===== src/rtl/vga_pkg.sv =====
// Shared definitions for the VGA raster generator: axis FSM states and the
// default 640x480@60 timing constants.
package vga_pkg;

   typedef enum logic [1:0] {
      AX_ACTIVE = 2'd0,
      AX_FRONT  = 2'd1,
      AX_SYNC   = 2'd2,
      AX_BACK   = 2'd3
   } vga_axis_e;

   localparam int unsigned VGA_H_ACTIVE = 640;
   localparam int unsigned VGA_H_FP     = 16;
   localparam int unsigned VGA_H_SYNC   = 96;
   localparam int unsigned VGA_H_BP     = 48;
   localparam int unsigned VGA_V_ACTIVE = 480;
   localparam int unsigned VGA_V_FP     = 10;
   localparam int unsigned VGA_V_SYNC   = 2;
   localparam int unsigned VGA_V_BP     = 33;

   // Counter width able to hold 0 .. total-1, never narrower than one bit.
   function automatic int unsigned vga_cnt_w(input int unsigned total);
      return (total > 1) ? $clog2(total) : 1;
   endfunction

endpackage


===== src/rtl/vga_axis_counter.sv =====
// One raster axis: position counter plus ACTIVE/FRONT/SYNC/BACK FSM driven by
// an in-state length counter. Everything steps only when adv is high.
module vga_axis_counter
   import vga_pkg::*;
#(
   parameter int unsigned ACTIVE = VGA_H_ACTIVE,
   parameter int unsigned FP     = VGA_H_FP,
   parameter int unsigned SYNC   = VGA_H_SYNC,
   parameter int unsigned BP     = VGA_H_BP,
   localparam int unsigned TOTAL = ACTIVE + FP + SYNC + BP,
   localparam int unsigned W     = vga_cnt_w(TOTAL)
) (
   input  logic         CLK,
   input  logic         RST,
   input  logic         adv,
   output logic [W-1:0] pos,
   output logic [1:0]   state,
   output logic [1:0]   nxt_state,
   output logic         wrap
);

   localparam logic [W-1:0] ONE       = W'(1);
   localparam logic [W-1:0] LAST      = W'(TOTAL - 1);
   localparam logic [W-1:0] ACT_LAST  = W'(ACTIVE - 1);
   localparam logic [W-1:0] FP_LAST   = W'(FP - 1);
   localparam logic [W-1:0] SYNC_LAST = W'(SYNC - 1);
   localparam logic [W-1:0] BP_LAST   = W'(BP - 1);

   logic [W-1:0] r_pos;
   logic [W-1:0] r_len;
   vga_axis_e    r_state;

   logic [W-1:0] w_len_last;
   logic [W-1:0] w_pos_adv;
   logic [W-1:0] w_len_adv;
   logic         w_len_done;
   vga_axis_e    w_state_succ;
   vga_axis_e    w_state_adv;

   always_comb begin
      w_len_last   = ACT_LAST;
      w_state_succ = AX_FRONT;
      unique case (r_state)
         AX_ACTIVE: begin
            w_len_last   = ACT_LAST;
            w_state_succ = AX_FRONT;
         end
         AX_FRONT: begin
            w_len_last   = FP_LAST;
            w_state_succ = AX_SYNC;
         end
         AX_SYNC: begin
            w_len_last   = SYNC_LAST;
            w_state_succ = AX_BACK;
         end
         AX_BACK: begin
            w_len_last   = BP_LAST;
            w_state_succ = AX_ACTIVE;
         end
      endcase
   end

   // Values the axis takes on its next advance, independent of adv, so the
   // parent can register flags that line up with the position registers.
   assign wrap        = (r_pos == LAST);
   assign w_len_done  = (r_len == w_len_last);
   assign w_pos_adv   = wrap ? '0 : r_pos + ONE;
   assign w_len_adv   = w_len_done ? '0 : r_len + ONE;
   assign w_state_adv = w_len_done ? w_state_succ : r_state;

   always_ff @(posedge CLK or posedge RST) begin
      if (RST) begin
         r_pos   <= '0;
         r_len   <= '0;
         r_state <= AX_ACTIVE;
      end else if (adv) begin
         r_pos   <= w_pos_adv;
         r_len   <= w_len_adv;
         r_state <= w_state_adv;
      end
   end

   assign pos       = r_pos;
   assign state     = r_state;
   assign nxt_state = w_state_adv;

endmodule


===== src/rtl/vga_scan_gen.sv =====
// VGA raster timing generator: col/row scan with registered, mutually aligned
// sync, blank and frame-start outputs. Define VGA_PIXEL_DIV_EN for a /2 pixel clock.
module vga_scan_gen
   import vga_pkg::*;
#(
   parameter int unsigned H_ACTIVE = VGA_H_ACTIVE,
   parameter int unsigned H_FP     = VGA_H_FP,
   parameter int unsigned H_SYNC   = VGA_H_SYNC,
   parameter int unsigned H_BP     = VGA_H_BP,
   parameter int unsigned V_ACTIVE = VGA_V_ACTIVE,
   parameter int unsigned V_FP     = VGA_V_FP,
   parameter int unsigned V_SYNC   = VGA_V_SYNC,
   parameter int unsigned V_BP     = VGA_V_BP,
   parameter logic        SYNC_POL = 1'b0
) (
   input  logic        CLK,
   input  logic        RST,
   output logic [31:0] col,
   output logic [31:0] row,
   output logic        hsync,
   output logic        vsync,
   output logic        vnotactive,
   output logic        blank,
   output logic        frame_start,
   output logic        pix_en
);

   localparam int unsigned HW = vga_cnt_w(H_ACTIVE + H_FP + H_SYNC + H_BP);
   localparam int unsigned VW = vga_cnt_w(V_ACTIVE + V_FP + V_SYNC + V_BP);

   logic          w_pix_en;
   logic          w_v_adv;
   logic [HW-1:0] w_h_pos;
   logic [VW-1:0] w_v_pos;
   logic [1:0]    w_h_state;
   logic [1:0]    w_v_state;
   logic [1:0]    w_h_nxt;
   logic [1:0]    w_v_nxt;
   logic [1:0]    w_h_sel;
   logic [1:0]    w_v_sel;
   logic          w_h_wrap;
   logic          w_v_wrap;

   logic r_hsync;
   logic r_vsync;
   logic r_blank;
   logic r_vnotactive;
   logic r_frame_start;

`ifdef VGA_PIXEL_DIV_EN
   logic r_pix_en;

   always_ff @(posedge CLK or posedge RST) begin
      if (RST) begin
         r_pix_en <= 1'b0;
      end else begin
         r_pix_en <= ~r_pix_en;
      end
   end

   assign w_pix_en = r_pix_en;
`else
   assign w_pix_en = 1'b1;
`endif

   assign w_v_adv = w_h_wrap & w_pix_en;

   vga_axis_counter #(
      .ACTIVE (H_ACTIVE),
      .FP     (H_FP),
      .SYNC   (H_SYNC),
      .BP     (H_BP)
   ) u_h_axis (
      .CLK       (CLK),
      .RST       (RST),
      .adv       (w_pix_en),
      .pos       (w_h_pos),
      .state     (w_h_state),
      .nxt_state (w_h_nxt),
      .wrap      (w_h_wrap)
   );

   vga_axis_counter #(
      .ACTIVE (V_ACTIVE),
      .FP     (V_FP),
      .SYNC   (V_SYNC),
      .BP     (V_BP)
   ) u_v_axis (
      .CLK       (CLK),
      .RST       (RST),
      .adv       (w_v_adv),
      .pos       (w_v_pos),
      .state     (w_v_state),
      .nxt_state (w_v_nxt),
      .wrap      (w_v_wrap)
   );

   // Flags are registered from the state each axis holds after this edge,
   // keeping them in the same pixel period as col/row.
   assign w_h_sel = w_pix_en ? w_h_nxt : w_h_state;
   assign w_v_sel = w_v_adv ? w_v_nxt : w_v_state;

   always_ff @(posedge CLK or posedge RST) begin
      if (RST) begin
         r_hsync       <= ~SYNC_POL;
         r_vsync       <= ~SYNC_POL;
         r_blank       <= 1'b0;
         r_vnotactive  <= 1'b0;
         r_frame_start <= 1'b1;
      end else begin
         r_hsync       <= (w_h_sel == AX_SYNC) ? SYNC_POL : ~SYNC_POL;
         r_vsync       <= (w_v_sel == AX_SYNC) ? SYNC_POL : ~SYNC_POL;
         r_blank       <= (w_h_sel != AX_ACTIVE) || (w_v_sel != AX_ACTIVE);
         r_vnotactive  <= (w_v_sel != AX_ACTIVE);
         r_frame_start <= w_pix_en ? (w_h_wrap & w_v_wrap) : r_frame_start;
      end
   end

   assign col         = 32'(w_h_pos);
   assign row         = 32'(w_v_pos);
   assign hsync       = r_hsync;
   assign vsync       = r_vsync;
   assign blank       = r_blank;
   assign vnotactive  = r_vnotactive;
   assign frame_start = r_frame_start;
   assign pix_en      = w_pix_en;

endmodule


===== config.mk =====
export PLATFORM = asap7
export DESIGN_NAME = vga_scan_gen
export DESIGN_NICKNAME = d
export VERILOG_FILES = /design/src/rtl/vga_pkg.sv /design/src/rtl/vga_axis_counter.sv /design/src/rtl/vga_scan_gen.sv
export SDC_FILE = /design/constraint.sdc
export NUM_CORES = 1
export LEC_CHECK = 0
export ABC_AREA = 1
export BUFFER_PORTS_ARGS = -buffer_cell BUFx2_ASAP7_75t_R
export CORE_UTILIZATION = 25
export CORNER = WC
export CTS_CLUSTER_DIAMETER = 10
export DETAILED_ROUTE_END_ITERATION = 8
export GPL_ROUTABILITY_DRIVEN = 0
export SLEW_MARGIN = 15
export SYNTH_ARGS = -nofsm -noshare
export SYNTH_HDL_FRONTEND = slang
export SYNTH_SLANG_ARGS = --single-unit

===== constraint.sdc =====
# times in ps, capacitances in fF
create_clock -name CLK -period 360 [get_ports CLK]
set_input_delay 72 -clock CLK [delete_from_list [all_inputs] [get_ports CLK]]
set_output_delay 72 -clock CLK [all_outputs]
set_load 2 [all_outputs]

Word level (Yosys, flattened, before mapping):

Cells that the tools add are included.

* flip-flop bits (word level): 49
* bits in latches: 0
* RAM bits: 0
* bits in read-only memories: 0
* output and inout port bits: 70
* memories kept: 0

* add/subtract/negate cells: 4
* multiply operators: 0
* divide/modulo/power cells: 0
* $lt $le $gt $ge: 0
* equal/unequal tests: 12
* shift operators: 0
* multiplexer cells: 13
* bitwise logic cells: 1
* reduce and logical (&&, ||, !) cells: 5

Operators by type and width (count)
* $pmux 10 s4: 2
* $add 10x1->10 const B: 4
* $mux 10: 4
* $eq 10x10->1: 2
* $eq 10x10->1 const B: 2
* $pmux 2 s4: 2
* $eq 2x2->1 const B: 6
* $mux 2: 3
* $eq 2x1->1 const B: 2
* $logic_not 2->1: 2
* $reduce_bool 2->1: 2
* $mux 1: 2
* $and 1x1->1: 1
* $logic_or 1x1->1: 1

Logic depth before layout (Yosys ltp):

Gate-level depths: netlist (run 1).

* depth in word-level cells: 7
* mapped depth: 11
* gate-level depth less buffers: 10

Modules after synthesis:

From an unflattened synthesis (run 1), not the netlist that was laid out.

* cell total of the unflattened synthesis: 355
* area total of the unflattened synthesis: 47.822 sq um

By module, submodules not included
* vga_axis_counter (u_h_axis): instances 1, cells an instance 145, area each 21.199 sq um, seq. area each 8.340 sq um
* vga_axis_counter (u_v_axis): instances 1, cells an instance 135, area each 19.493 sq um, seq. area each 8.340 sq um
* vga_scan_gen: instances 1, cells an instance 75, area each 7.130 sq um, seq. area each 1.895 sq um

Worst setup path after synthesis (run 1):

Ideal clock, no wire load.

* path type: flip-flop to flip-flop
* from: reg u_h_axis.r_pos[0], in the netlist u_h_axis.pos[0]
* to: reg u_v_axis.r_len[7]
* setup time: 33.8 ps
* data arrival time: 373.9 ps
* data required time: 326.2 ps
* setup slack: -47.6 ps
* cell stages (with the launch flop): 9
* path buffers: 1
* path through: DFFASRHQNx1 > NOR2x2 > AND2x4 > NAND2x2 > NOR2x2 > BUFx3 > AND3x1 > OA21x2 > AND2x2

* cells in the longest elaborated chain, start to end: 1

Ends and longest elaborated chain
* start, declared: RTL line vga_axis_counter.sv:29 `logic [W-1:0] r_pos;`
* start signal, assigned: RTL line vga_axis_counter.sv:77 `r_pos <= w_pos_adv;`
* $eq 10x10->1: RTL line vga_axis_counter.sv:65 `assign wrap = (r_pos == LAST);`
* end signal, assigned: RTL line vga_axis_counter.sv:78 `r_len <= w_len_adv;`
* end, declared: RTL line vga_axis_counter.sv:30 `logic [W-1:0] r_len;`

No other way between the ends.
A chain may end at the register's enable or synchronous reset.

Worst setup path in the final report (run 1):

* from: reg u_v_axis.r_state[0], in the netlist u_v_axis.state[0]
* to: reg r_vnotactive, in the netlist vnotactive

* cells in the longest elaborated chain, start to end: 6
* elaborated cells on any way between the ends: 10
* those cells by class: eq/ne: 4; mux: 4; reduce/logical: 2

Ends and longest elaborated chain
* start, declared: RTL line vga_axis_counter.sv:31 `vga_axis_e r_state;`
* start signal, assigned: RTL line vga_axis_counter.sv:79 `r_state <= w_state_adv;`
* $eq 2x2->1 (tied with other cells): RTL line vga_axis_counter.sv:43 `unique case (r_state)`
* $pmux 10 s4: RTL line vga_axis_counter.sv:43
* $eq 10x10->1: RTL line vga_axis_counter.sv:66 `assign w_len_done = (r_len == w_len_last);`
* $mux 2: RTL line vga_axis_counter.sv:69 `assign w_state_adv = w_len_done ? w_state_succ : r_state;`
* $mux 2 (*)
* $reduce_bool 2->1 (*): RTL line vga_scan_gen.sv:114 `r_vnotactive <= (w_v_sel != AX_ACTIVE);`
* end signal, assigned: RTL line vga_scan_gen.sv:114
* end, declared: RTL line vga_scan_gen.sv:47 `logic r_vnotactive;`

Mark *: on every way between the ends. The rest lies on a longest branch, timed or not. The select of a mux whose other input is x is not followed.

==> metrics, run 1 <==
crit path DAT 460 ps; fraction of layout cells with a size suffix above 1 0.4463; grt total ovfl 0; kind of critical path reg2reg; maxcap violations 0; Pwr Total 156.4 uW; dpl cell area 58.47 um2; Reg2Reg Depth 11; Via density 5.075; ys flop type DFFASRHQNx1; Post-DP HPWL 694 um; PwrDens 2373 nW/um2; Slew HR 0.5765; Design Area, Final 65.89 um2; outcome finished, violations left; Top Ports 72; VDD IR max 1.237 mV; initial DRC count 21; Startpoint Class flop; Port Buffers 26; ANT cells 0; Yosys top cell by area DFFASRHQNx1; Seq/Total Area, Yosys 0.3871; Syn Std Cell Area 47.98 um2; NumNets Final 550; setup TNS -905.1 ps; initial core utilization 0.2521; #FFs+latches synth 49; Final Critical Period 402.7 ps; Worst EP required 417 ps; CTS tree done; Clk pin slew, worst setup/hold paths 45 ps; clock skew 7.766 ps; GRT Total Usage 0.04481; synth unique cells 36; Crit. End Element flop; antenna viol nets, final 0; count leader, synth INVx1; final setup fails 34; synth warn 1; RSZ-0062 raised after global routing true; Synth top area share 0.3871; synth top area cells DFFASRHQNx1 (39%), XOR2x2 (7.4%), BUFx2 (7.3%); FP Rows 51; cts hold-fix bufs 0; first-pass GRT wire length 1.466 mm; WHS 8.743 ps; Synth async-reset ratio 1.000; CTS max path bufs 2; failing checks negative setup slack; Slew Limit Fails 0; Area Growth Syn to Fin 37.31%; Commonest cells post-synth INVx1 (52), DFFASRHQNx1 (49), BUFx2 (48), NOR2x1 (28), NAND2x1 (25); cts bufs inserted 5; final period utilization 1.119; total length of routed wires 898 um; PnR worst setup slack -42.69 ps; Max Clk Rate 2483 MHz; Die W 15.85 um; Syn Inst Count 362; TritonCTS Sinks 49; vias in the first global route 3229; clock latency at the later pin of the worst-skew pair 88 ps; total leakage power 973.6 nW; # fillers 944; Root Buffer BUFx4; Final Hold Vio Count 0; DRT Pass-1 Iters 4; Vias 3304; largest net degree at the start of global routing 33; wire length per cell 1.379 um; Die Y 15.85 um; Crit Path Max Fanout 5; Core ar. 190.4 um2; slew at the pin closest to its max-slew limit 135.5 ps; die area 251.3 um2; worst hold path class in2async; DRC Markers 0; Place WS -43.98 ps; H-tree levels 2; Mapped Avg Cell Area 0.1325 um2
[repair_timing]
action	in CTS	in global routing
gates cloned	1	0
resized for setup	57	47
setup endpoints to repair	51	56
setup buffers	25	19
pin swaps	27	32
[path summary, 6_finish.rpt]
| check | startpoint | endpoint | slack (ps) |
|---|---|---|---|
| worst min-delay path | RST | u_v_axis.pos[4]$_DFFE_PP0P_ | 9 |
| max in group asynchronous | RST | u_v_axis.r_len[4]$_DFFE_PP0P_ | 224 |
| worst max register to register | u_v_axis.state[0]$_DFF_PP0_ | vnotactive$_DFF_PP0_ | -43 |
| min in group CLK | u_h_axis.r_len[8]$_DFF_PP0_ | u_h_axis.r_len[8]$_DFF_PP0_ | 116 |
| worst max-delay path | u_v_axis.state[0]$_DFF_PP0_ | vnotactive$_DFF_PP0_ | -43 |
| worst min register to register | u_h_axis.r_len[8]$_DFF_PP0_ | u_h_axis.r_len[8]$_DFF_PP0_ | 116 |
[power by group]
group	internal, mW	switching [mW]	leakage [nW]
logic	0.000457	0.0108	861
registers	0.0744	0	98.5
clock network	0.0244	0.0454	13.9
[cells by family (layout without fill, tap and decap cells)]
group                     after synthesis  count (layout)  share of synthesized area
AOI/OAI and AO/OA                      40              40                    0.09359
xor gates and xnor gates               24              24                    0.08022
buffers and inverters                 119             213                     0.1577
DFF                                    49              49                     0.3871
other                                   2              94                   0.001823
and+or+nand+nor                       128             129                     0.2796
[registers in the layout (all words and copies together) (netlist names)]
name and flops:
u_h_axis.r_len 10, u_v_axis.state 2, hsync 1, u_h_axis.pos 10, frame_start 1, blank 1
u_v_axis.pos 10, u_h_axis.state 2, vnotactive 1, vsync 1, u_v_axis.r_len 10
[layout by cell type (no fill, tap or decap), drive strengths merged]
cell type,n
BUF,147
INV,66
TIEHI,50
DFFASRHQN,49
TIELO,44
NOR2,33
NAND2,30
XOR2,22
AND3,19
OAI21,17
AND2,17
AOI21,12
NAND3,11
AO21,7
OR3,5
NOR3,5
AND4,4
OR4,3
OA21,2
XNOR2,2
AND5,1
OAI22,1
OR2,1
AOI22,1
[worst max-delay path, cell delays in order, from the launching register on]
cell	delay [ps]
DFFASRHQNx1	101
BUFx6f	41
INVx3	14
NOR2x1	15
AOI21x1	28
INVx1	22
BUFx3	32
NAND2x2	15
NOR2x1	17
NAND3x1	35
NAND2x2	27
NAND2x1	25
[cell type report]
type | instances | area (um2) | area share
tap | 102 | 2.974 | 0.04514
inverter | 63 | 3.251 | 0.04935
clock buffer | 5 | 0.5103 | 0.007745
timing repair buffer | 142 | 12.89 | 0.1956
multi-input combinational | 193 | 23.26 | 0.3530
clock inverter | 3 | 0.3208 | 0.004868
tie | 94 | 4.112 | 0.06240
sequential | 49 | 18.57 | 0.2819
[per-stage QoR]
step                utilization  instances
finish                   0.3461        651
global route             0.3461        651
CTS                      0.3310        636
detailed placement       0.3071        604
global placement         0.3071        604
floorplan                     -        454
[per-layer routing]
metal	track usage	up-vias	routed length (um)
M6	0	0	0
M7	0	-	0
M1	-	1340	-
M4	0.01511	49	61
M5	0.01884	0	50
M2	0.09489	1766	341
M3	0.09027	149	444
Power figures use the tool's default switching activity.
==> inputs of run 2 (changes only) <==
--- a/config.mk
+++ b/config.mk
@@ -12,6 +12,7 @@
 export CTS_CLUSTER_DIAMETER = 10
 export DETAILED_ROUTE_END_ITERATION = 8
 export GPL_ROUTABILITY_DRIVEN = 0
+export RECOVER_POWER = 100
 export SLEW_MARGIN = 15
 export SYNTH_ARGS = -nofsm -noshare
 export SYNTH_HDL_FRONTEND = slang
==> metrics, run 2 (synthesized netlist as in run 1, its figures left out) <==
outcome finished, violations left (unchanged); failing checks negative setup slack (unchanged); Startpoint Class flop (unchanged); clock skew 8.009 ps (was 7.766 ps); Via density 5.074 (was 5.075); Area Growth Syn to Fin 36.77% (was 37.31%); worst hold path class in2async (unchanged); maxcap violations 0 (unchanged); ANT cells 0 (unchanged); Clk pin slew, worst setup/hold paths 45 ps (about the same); Vias 3303 (was 3304); Port Buffers 26 (unchanged); Core ar. 190.4 um2 (unchanged); clock latency at the later pin of the worst-skew pair 88 ps (about the same); Final Core Density 0.3447 (was 0.3461); Max Clk Rate 2482 MHz (was 2483 MHz); slew at the pin closest to its max-slew limit 256.8 ps (was 135.5 ps); DRT Pass-1 Iters 4 (unchanged); # fillers 942 (was 944); TritonCTS Sinks 49 (unchanged); setup TNS -954.0 ps (was -905.1 ps); Reg2Reg Depth 11 (unchanged); CTS max path bufs 2 (unchanged); grt total ovfl 0 (unchanged); largest net degree at the start of global routing 33 (unchanged); Slew Limit Fails 0 (unchanged); H-tree levels 2 (unchanged); PwrDens 2381 nW/um2 (was 2373 nW/um2); Top Ports 72 (unchanged); kind of critical path reg2reg (unchanged); Crit Path Max Fanout 5 (unchanged); cts bufs inserted 5 (unchanged); Worst R2R Start u_v_axis.state[0]$_DFF_PP0_ (unchanged); total leakage power 961.6 nW (was 973.6 nW); reg2reg setup slack -43 ps (about the same); internal power 99.05 uW (was 99.23 uW); Root Buffer BUFx4 (unchanged); vias in the first global route 3229 (unchanged); Die W 15.85 um (unchanged); leading cell type in the layout, fill and taps excluded BUFx2 (unchanged); Clock power frac 0.448 (was 0.446); final period utilization 1.119 (about the same); VDD IR max 1.247 mV (was 1.237 mV); Die Y 15.85 um (unchanged); Worst EP required 417 ps (about the same); NumNets Final 550 (unchanged); total length of routed wires 898 um (unchanged); DRC Markers 0 (unchanged); Largest stage delay, worst path 101 ps (about the same); Slowest-stage cell, CP DFFASRHQNx1 (unchanged); initial DRC count 21 (unchanged); switching share of total power 0.3600 (was 0.3592); sequential share of power 0.477 (was 0.476); crit path DAT 460 ps (about the same); CTS tree done (unchanged); first-pass GRT wire length 1.466 mm (unchanged); WHS 44.05 ps (was 8.743 ps); fraction of layout cells with a size suffix above 1 0.4426 (was 0.4463); Final Critical Period 402.9 ps (was 402.7 ps); PnR worst setup slack -42.86 ps (was -42.69 ps); wire length per cell 1.379 um (unchanged); FP Rows 51 (unchanged); Post-DP HPWL 694 um (unchanged); initial core utilization 0.2521 (unchanged); GRT Total Usage 0.04481 (unchanged); Slew HR 0.1974 (was 0.5765); switching pwr 56.25 uW (was 56.16 uW); CP Cell Sequence BUFx6f > INVx3 > NOR2x1 > AOI21x1 > INVx1 > BUFx3 > NAND2x2 > NOR2x1 > NAND3x1 > NAND2x2 > NAND2x1 (unchanged); Crit. End Element flop (unchanged); most frequent cells in the layout BUFx2 (84), TIEHIx1 (50), DFFASRHQNx1 (49) (was BUFx2 (80), TIEHIx1 (50), DFFASRHQNx1 (49)); RSZ-0062 raised after global routing true (unchanged); reg2reg end vnotactive$_DFF_PP0_ (unchanged); Final Hold Vio Count 0 (unchanged); die area 251.3 um2 (unchanged); antenna viol nets, final 0 (unchanged); Comb power frac 0.076 (was 0.078); final setup fails 34 (unchanged)
[run 2: what timing repair did]
item / 4_1_cts / 5_1_grt
endpoints found under the hold margin: 0 / 0
hold buffers: 0 / 0
gates cloned: 1 / 0
gates resized for setup: 57 / 47
setup endpoints to repair: 51 / 56
pin swaps: 27 / 32
setup buffers: 25 / 19
[run 2: routing by layer]
metal	part of all wire	wire length, um	vias to the layer above	global-route usage
M2	0.38	340	1764	0.09489
M5	0.056	50	0	0.01884
M4	0.069	62	49	0.01511
M7	0	0	-	0
M6	0	0	0	0
M1	-	-	1340	-
M3	0.49	444	150	0.09027
[run 2: through the flow]
step                worst slack, ps  area, um2  cells  power [mW]
detailed placement           -43.98      58.47    604     0.08849
global route                 -58.93      65.62    651      0.1625
finish                       -42.86      65.62    651      0.1563
floorplan                    -44.49      52.07    454     0.09365
global placement             -37.32      58.47    604     0.08845
CTS                          -44.77      63.00    636      0.1574
[run 2: worst max-delay path by stage]
| stage | cells after the start | startpoint | slack, ps | end |
|---|---|---|---|---|
| floorplan | 8 | u_h_axis.pos[0]$_DFF_PP0_ | -44 | u_v_axis.r_len[3]$_DFFE_PP0P_ |
| global placement | 10 | u_h_axis.pos[7]$_DFF_PP0_ | -37 | vsync$_DFF_PP1_ |
| detailed placement | 8 | u_h_axis.pos[1]$_DFF_PP0_ | -44 | u_v_axis.r_len[3]$_DFFE_PP0P_ |
| CTS | 8 | u_v_axis.state[0]$_DFF_PP0_ | -45 | vnotactive$_DFF_PP0_ |
| global route | 11 | u_v_axis.state[0]$_DFF_PP0_ | -59 | vnotactive$_DFF_PP0_ |
| finish | 11 | u_v_axis.state[0]$_DFF_PP0_ | -43 | vnotactive$_DFF_PP0_ |
[run 2: cell type report]
type	count	area, um2	share of cell area
tap	102	2.974	0.04532
multi-input combinational	193	23.20	0.3535
clock buffer	5	0.5103	0.007776
tie	94	4.112	0.06265
inverter	63	3.222	0.04910
sequential	49	18.57	0.2830
clock inverter	3	0.3208	0.004888
timing repair buffer	142	12.71	0.1937
[run 2: power by group through the flow]
| stage | combinational (mW) | sequential (mW) | clock [mW] |
|---|---|---|---|
| CTS | 0.0116 | 0.0744 | 0.0713 |
| detailed placement | 0.0115 | 0.0770 | 0 |
| global placement | 0.0114 | 0.0770 | 0 |
| finish | 0.0118 | 0.0745 | 0.0699 |
| global route | 0.0129 | 0.0744 | 0.0751 |
| floorplan | 0.0166 | 0.0771 | 0 |
[run 2: worst max-delay path: cells and delay by family (launching register included)]
family	cells	cell delay (ps)
flops	1	101
simple gates	6	134
compound gates	1	28
buf+inv	4	110
